$ cat src/rtl/branch_redirect_unit.sv
// PC owner and redirect/flush control for the EX-resolved branch path.
// A taken branch or jump reloads the PC and squashes IF/ID and ID/EX.
// The unit then ignores EX redirect requests for SHADOW cycles, and it also keeps branch statistics.
module branch_redirect_unit #(
    parameter int unsigned          ADDR_W   = 32,
    parameter logic [ADDR_W-1:0]    RESET_PC = '0,
    parameter int unsigned          SHADOW   = 2
) (
    input  logic              clk,
    input  logic              rst,
    input  logic              stall,
    input  logic              ex_valid,
    input  logic              ex_branch,
    input  logic              ex_zero,
    input  logic              ex_jump,
    input  logic [ADDR_W-1:0] ex_target,
    output logic [ADDR_W-1:0] pc,
    output logic              flush_ifid,
    output logic              flush_idex,
    output logic              in_shadow,
    output logic              bad_target,
    output logic [15:0]       branch_cnt,
    output logic [15:0]       taken_cnt
);

    typedef enum logic {
        RUN       = 1'b0,
        SHADOW_ST = 1'b1
    } state_t;

    // The shadow counter is loaded with SHADOW-1 so that the unit stays in the shadow state for exactly SHADOW cycles.
    localparam logic [2:0] SHADOW_INIT = (SHADOW > 0) ? 3'(SHADOW - 1) : 3'd0;
    localparam logic [ADDR_W-1:0] PC_STEP = ADDR_W'(4);

    state_t            state;
    logic [2:0]        cnt;
    logic              req;
    logic              take;
    logic              branch_seen;
    logic [ADDR_W-1:0] aligned_target;

    assign req            = ex_valid & ((ex_branch & ex_zero) | ex_jump);
    assign take           = req & (state == RUN);
    assign branch_seen    = ex_valid & ex_branch & (state == RUN);
    assign aligned_target = {ex_target[ADDR_W-1:2], 2'b00};

    assign flush_ifid = take;
    assign flush_idex = take;
    assign in_shadow  = (state == SHADOW_ST);

    always_ff @(posedge clk or posedge rst) begin
        if (rst) begin
            state <= RUN;
            cnt   <= 3'd0;
        end else begin
            case (state)
                RUN: begin
                    if (take && (SHADOW > 0)) begin
                        state <= SHADOW_ST;
                        cnt   <= SHADOW_INIT;
                    end
                end
                SHADOW_ST: begin
                    // Stall does not freeze the window; it counts real cycles.
                    if (cnt == 3'd0) begin
                        state <= RUN;
                    end else begin
                        cnt <= cnt - 3'd1;
                    end
                end
                default: begin
                    state <= RUN;
                    cnt   <= 3'd0;
                end
            endcase
        end
    end

    // A redirect beats a load-use stall, because the stalled instruction is being squashed anyway.
    always_ff @(posedge clk or posedge rst) begin
        if (rst) begin
            pc <= RESET_PC;
        end else if (take) begin
            pc <= aligned_target;
        end else if (!stall) begin
            pc <= pc + PC_STEP;
        end
    end

    always_ff @(posedge clk or posedge rst) begin
        if (rst) begin
            branch_cnt <= 16'd0;
            taken_cnt  <= 16'd0;
            bad_target <= 1'b0;
        end else begin
            if (branch_seen) begin
                branch_cnt <= branch_cnt + 16'd1;
            end
            if (take) begin
                taken_cnt <= taken_cnt + 16'd1;
                if (ex_target[1:0] != 2'b00) begin
                    bad_target <= 1'b1;
                end
            end
        end
    end

endmodule

$ cat config.mk
export PLATFORM = asap7
export DESIGN_NAME = branch_redirect_unit
export DESIGN_NICKNAME = d
export VERILOG_FILES = /design/src/rtl/branch_redirect_unit.sv
export SDC_FILE = /design/constraint.sdc
export NUM_CORES = 1
export LEC_CHECK = 0
export ABC_AREA = 1
export ABC_CLOCK_PERIOD_IN_PS = 350
export BUFFER_PORTS_ARGS = -buffer_cell BUFx2_ASAP7_75t_R
export CAP_MARGIN = 20
export CORE_MARGIN = 1.5
export CORE_UTILIZATION = 56
export CORNER = TC
export CTS_CLUSTER_SIZE = 12
export DETAILED_ROUTE_END_ITERATION = 8
export PLACE_DENSITY_LB_ADDON = 0.08
export SKIP_LAST_GASP = 1
export SLEW_MARGIN = 30
export SYNTH_ARGS = -nofsm -noshare
export SYNTH_HDL_FRONTEND = slang
export SYNTH_SLANG_ARGS = --single-unit
$ cat constraint.sdc
# times in ps, capacitances in fF
create_clock -name clk -period 350 [get_ports clk]
set_input_delay 52.5 -clock clk [delete_from_list [all_inputs] [get_ports clk]]
set_output_delay 52.5 -clock clk [all_outputs]
set_load 2 [all_outputs]
==> flow_summary.json, run 1 <==
{
  "dieArea_um2": 185,
  "switching_share_pct": 43.5,
  "gp_congestion": 0.542,
  "worst_slew_margin_rel_pct": 61.2,
  "total_negative_setup_slack_ps": 0,
  "power.clock.fraction_pct": 13.9,
  "total_power_mw": 1.01,
  "wp_data_arrival_ps": 278,
  "synthToLayoutAreaGrowth_pct": 22.9,
  "end_kind": "primary output",
  "count_of_synthesis_stage_warnings_from_yosys": 1,
  "worst_endpoint_required_time_ps": 298,
  "synth_async_sr_flop_share_pct": 100,
  "finalHoldViolations": 0,
  "final_nets": 680,
  "worst-slew-pin-transition_ps": 124,
  "final.setup_skew_ps": 6.62,
  "worst-path-max-fanout": 19,
  "wl_per_cell_um": 1.82,
  "grt_first_pass_wirelength_mm": 2.11,
  "die_width_um": 13.6,
  "timing.final.ws_setup_ps": 19.5,
  "synth_fa_ha_area_share_pct": 0,
  "post_synthesis_cell_area_um2": 63.1,
  "synth_simple_gate_area_share_pct": 25.8,
  "drtAntennaViolNets": 0,
  "timing.hold.worst.class": "primary input to register",
  "final_count_of_pins_violating_max_slew": 0,
  "placement.cell_area_um2": 75.1,
  "p_seq_share_pct": 37.0,
  "dr.pass1.iters": 3,
  "drv_cap": 0,
  "clkSinkCount": 67,
  "cts_root_buf": "BUFx2",
  "criticalPathCategory": "register to primary output",
  "unrepaired_setup_endpoints_after_global_routing": "no",
  "static_leak_nw": 52.8,
  "netSwitchingPower_mw": 0.438,
  "dp_hpwl_mm": 1.03,
  "postLayoutCellArea_um2": 77.5,
  "ffs_latches_synth": 67,
  "netlist_instances": 454,
  "drive_gt1_share_pct": 33.1,
  "grt_max_degree": 41,
  "tritoncts_clock_tree": "built",
  "vias_in_the_first_global_route": 4458,
  "syn_area_per_cell_um2": 0.139,
  "drt_wl_total_mm": 1.31,
  "vias_per_cell": 6.37,
  "dr_drc_count": 0,
  "cts_htree_levels": 3,
  "final-setup-viol-count": 0,
  "synth_compound_area_share_pct": 18.4,
  "power_per_cell_area_mw_per_mm2": 13000,
  "max-vdd-ir-drop_mv": 8.34,
  "detailroute.via_count": 4586,
  "p_comb_share_pct": 49.2,
  "die-height_um": 13.6,
  "synth_seq_area_share_pct": 40.3,
  "antennaDiodeCount": 0,
  "ys_types": 33,
  "cts_inserted_buffers": 9,
  "clk_pin_slew_worst_paths_ps": 33,
  "post_synth_xor_area_fraction_pct": 7.65,
  "dpl_worst_slack_ps": 30.3,
  "io_buffers": 104,
  "initialDrtViolationCount": 101,
  "global_route.overflow_total": 0,
  "fp-row-count": 38,
  "clock_tree.buffer_depth": 2,
  "core_outline_area_um2": 109,
  "finalCriticalPeriod_ps": 331,
  "synth_comb_area_leader": "simple AND/OR/NAND/NOR gates",
  "start_kind": "register",
  "floorplan.initialDensity_pct": 58.1,
  "top_reg_cell_synth": "DFFASRHQNx1",
  "worst_skew_pair.late_latency_ps": 64,
  "io_pins": 107,
  "grtUsageTotal_pct": 8.83,
  "outcome": "complete, no violations",
  "internal_power_mw": 0.568,
  "layout_commonest_cell": "BUFx2",
  "finalCritPeriodShare_pct": 94.4,
  "achievable-frequency_mhz": 3030,
  "postLayoutCoreUtil_pct": 71.4,
  "layout.cells.most_common_list": "BUFx2, INVx1, DFFASRHQNx1, TIEHIx1, NOR2x1"
}
## timing repair
| item | CTS | global route |
|---|---|---|
| endpoints found under the setup margin | 2 | 2 |
| setup buffers | 1 | 0 |
| gates resized for setup | 0 | 1 |
| hold endpoints to repair | 0 | 11 |
| hold buffers | 0 | 12 |
## worst max-delay path: stages (launching register included)
cell and delay [ps]:
DFFASRHQNx1 76, NAND2x2 26, NOR2x2 27, BUFx4f 42, BUFx2 34
## stage by stage
step           hold WS (ps)  cells
5_1_grt               0.396    720
3_5_place_dp           55.7    693
3_3_place_gp           54.4    693
4_1_cts               0.627    708
2_1_floorplan          52.7    521
6_report               7.02    720
## final cells by class
class / instances / area, um2
Clock buffer: 13 / 1.31
Clock inverter: 1 / 0.0729
Fill cell: 614 / 31.1
Inverter: 82 / 3.73
Multi-Input combinational cell: 290 / 32.7
Sequential cell: 67 / 25.4
Tap cell: 76 / 2.22
Tie cell: 69 / 3.02
Timing Repair Buffer: 122 / 9.07
## metal layers
metal  share of wire, %  track usage [%]  vias to the layer above  wire length (um)
M6                    0                0                        0                 0
M4                   12             4.35                       65               154
M1                    -                -                     1739                 -
M2                   35             18.0                     2483               458
M3                   48             17.9                      299               634
M7                    0                0                        -                 0
M5                  5.0             3.09                        0                65
## state kept, by name, summed over array words and instances (netlist names)
| name | count |
|---|---|
| bad_target | 1 |
| branch_cnt | 16 |
| taken_cnt | 16 |
| in_shadow | 1 |
| cnt | 3 |
| pc | 30 |
## worst paths after layout
| kind | endpoint | slack (ps) | depth (start not counted) | start |
|---|---|---|---|---|
| max | flush_idex | 19 | 4 | in_shadow$_DFF_PP0_ |
| min | pc[31]$_DFFE_PP0P_ | 7 | 3 | ex_target[31] |
| max reg2reg | branch_cnt[15]$_DFFE_PP0P_ | 42 | 6 | in_shadow$_DFF_PP0_ |
| min reg2reg | bad_target$_DFFE_PP0P_ | 53 | 1 | bad_target$_DFFE_PP0P_ |
| max in group asynchronous | pc[15]$_DFFE_PP0P_ | 236 | 3 | rst |
| min in group asynchronous | taken_cnt[12]$_DFFE_PP0P_ | 7 | 2 | rst |
## cell usage after synthesis, drive strengths merged (2+ instances only)
library cell	number	area (um2)
XOR2	30	4.83
AND3	12	1.05
INV	82	3.72
DFFASRHQN	67	25.4
AO21	26	2.27
AOI21	11	1.28
NOR2	58	5.48
NAND2	50	4.61
AO22	10	1.31
AND2	15	1.31
AOI22	15	2.19
OAI21	27	3.15
BUF	13	1.17
OR3	2	0.175
OA21	8	0.816
NAND3	12	2.19
NOR3	7	1.12
AND4	2	0.204
## kinds of logic (layout without fill, tap and decap cells)
logic type / count (synthesis) / after routing
and+or+nand+nor: 159 / 159
AOI/OAI and AO/OA: 101 / 101
buffers and inverters: 95 / 218
DFF: 67 / 67
xor gates and xnor gates: 30 / 30
other: 2 / 69
## power groups by stage
stage | sequential, mW | combinational, mW | clock (mW)
after global placement | 0.380 | 0.482 | 0
final | 0.372 | 0.494 | 0.139
after floorplan | 0.368 | 0.382 | 0
after detailed placement | 0.382 | 0.488 | 0
after CTS | 0.372 | 0.496 | 0.140
after global routing | 0.377 | 0.523 | 0.148
No activity file was read; power rests on OpenSTA's default activity.
==> run 2, diff against run 1 <==
==> constraint.sdc (replaced) <==
# times in ps, capacitances in fF
create_clock -name clk -period 350 [get_ports clk]
set_input_delay 87.5 -clock clk [delete_from_list [all_inputs] [get_ports clk]]
set_output_delay 87.5 -clock clk [all_outputs]
set_load 2 [all_outputs]
==> run 2 against run 1 <==
  * Cell area is 0.32% lower
  * Non-clock buffer count is 8 lower
  * Worst setup slack better by 22 ps
  * Sequential cell count stayed put
  * Critical path type unchanged
==> flow_summary.json, run 2 (same netlist as run 1, synthesis figures left out) <==
{
  "static_leak_nw": 53.0,
  "finalHoldViolations": 0,
  "worst_slew_margin_rel_pct": 59.3,
  "layout.cells.most_common_list": "BUFx2, INVx1, DFFASRHQNx1, TIEHIx1, NOR2x1",
  "grt_max_degree": 42,
  "max-vdd-ir-drop_mv": 7.25,
  "tritoncts_clock_tree": "built",
  "final-setup-viol-count": 0,
  "largest_register": "pc",
  "fp-row-count": 38,
  "grt_first_pass_wirelength_mm": 2.11,
  "initialDrtViolationCount": 147,
  "outcome": "complete, no violations",
  "worst_skew_pair.late_latency_ps": 65,
  "grtUsageTotal_pct": 8.86,
  "p_comb_share_pct": 48.8,
  "clk_pin_slew_worst_paths_ps": 36,
  "final.setup_skew_ps": 6.47,
  "start_kind": "register",
  "dieArea_um2": 185,
  "wl_per_cell_um": 1.85,
  "total_negative_setup_slack_ps": 0,
  "drt_wl_total_mm": 1.32,
  "power.clock.fraction_pct": 14.5,
  "floorplan.initialDensity_pct": 58.1,
  "netSwitchingPower_mw": 0.446,
  "final_count_of_pins_violating_max_slew": 0,
  "criticalPathCategory": "register to primary output",
  "worst-path-max-fanout": 7,
  "drtAntennaViolNets": 0,
  "cts_resized": 0,
  "switching_share_pct": 43.9,
  "global_route.overflow_total": 0,
  "io_buffers": 104,
  "finalCriticalPeriod_ps": 309,
  "wp_data_arrival_ps": 221,
  "achievable-frequency_mhz": 3240,
  "layout_top_registers": "pc x30, branch_cnt x16, taken_cnt x16",
  "finalCritPeriodShare_pct": 88.2,
  "hold_buffers": 0,
  "worst-slew-pin-transition_ps": 130,
  "clkSinkCount": 67,
  "end_kind": "primary output",
  "cts_inserted_buffers": 9,
  "die_width_um": 13.6,
  "internal_power_mw": 0.569,
  "dr.pass1.iters": 3,
  "vias_in_the_first_global_route": 4385,
  "antennaDiodeCount": 0,
  "final_nets": 672,
  "cts_htree_levels": 3,
  "dp_hpwl_mm": 1.04,
  "cts_root_buf": "BUFx2",
  "vias_per_cell": 6.35,
  "die-height_um": 13.6,
  "detailroute.via_count": 4535,
  "synthToLayoutAreaGrowth_pct": 22.5,
  "power_per_cell_area_mw_per_mm2": 13100,
  "gp_congestion": 0.550,
  "largest_register_ff_count": 30,
  "unrepaired_setup_endpoints_after_global_routing": "no",
  "worst_endpoint_required_time_ps": 263,
  "core_outline_area_um2": 109,
  "setup.reg_to_reg.worst_slack_ps": 46,
  "drv_cap": 0,
  "timing.hold.worst.class": "primary input to register",
  "dr_drc_count": 0,
  "p_seq_share_pct": 36.6,
  "postLayoutCoreUtil_pct": 71.1,
  "drive_gt1_share_pct": 32.4,
  "timing.hold.ws_ps": 36.6,
  "io_pins": 107,
  "layout_commonest_cell": "BUFx2",
  "clock_tree.buffer_depth": 2
}
## run 2: cell type report
type | instances | area [um2]
tie cells | 69 | 3.02
multi-input cells | 290 | 32.7
inverters | 82 | 3.73
flip-flops and latches | 67 | 25.4
repair buffers | 114 | 8.69
clock buffers | 13 | 1.28
clock inverters | 3 | 0.233
fillers | 624 | 31.3
well taps | 76 | 2.22
## run 2: timing repair
| action | in CTS | in global routing |
|---|---|---|
| endpoints found under the hold margin | 0 | 0 |
| setup buffers | 0 | 3 |
| setup endpoints to repair | 0 | 1 |
## run 2: worst paths after layout
kind | startpoint | endpoint | depth (start not counted)
max | in_shadow$_DFF_PP0_ | flush_idex | 3
min | ex_target[1] | bad_target$_DFFE_PP0P_ | 3
max reg2reg | pc[2]$_DFFE_PP0P_ | pc[27]$_DFFE_PP0P_ | 7
min reg2reg | bad_target$_DFFE_PP0P_ | bad_target$_DFFE_PP0P_ | 1
max in group asynchronous | rst | pc[6]$_DFFE_PP0P_ | 3
min in group asynchronous | rst | branch_cnt[7]$_DFFE_PP0P_ | 2
## run 2: power by group through the flow
stage	sequential (mW)	clock [mW]	combinational [mW]
after floorplan	0.368	0	0.382
after global placement	0.377	0	0.490
after detailed placement	0.379	0	0.495
after CTS	0.372	0.149	0.497
after global routing	0.378	0.156	0.525
final	0.372	0.148	0.496
## run 2: worst max-delay path, stage by stage, from the launching register on
cell and delay (ps):
DFFASRHQNx1 76, NAND2x2 26, NOR2x2 22, BUFx2 30
## run 2: per-layer routing
metal  GRT usage [%]  wire length, um  up-vias
M1                 -                -     1724
M5              3.00               58        0
M4              3.07              149       67
M7                 0                0        -
M3              18.0              648      306
M6                 0                0        0
M2              19.3              464     2438
## run 2: metrics by stage
stage	area (um2)	std cells	setup WS, ps	total power [mW]
after CTS	77.0	711	10.4	1.02
after floorplan	66.0	521	43.3	0.750
final	77.3	714	41.3	1.01
after detailed placement	75.5	695	28.0	0.874
after global placement	75.5	695	33.2	0.867
after global routing	77.3	714	28.7	1.06
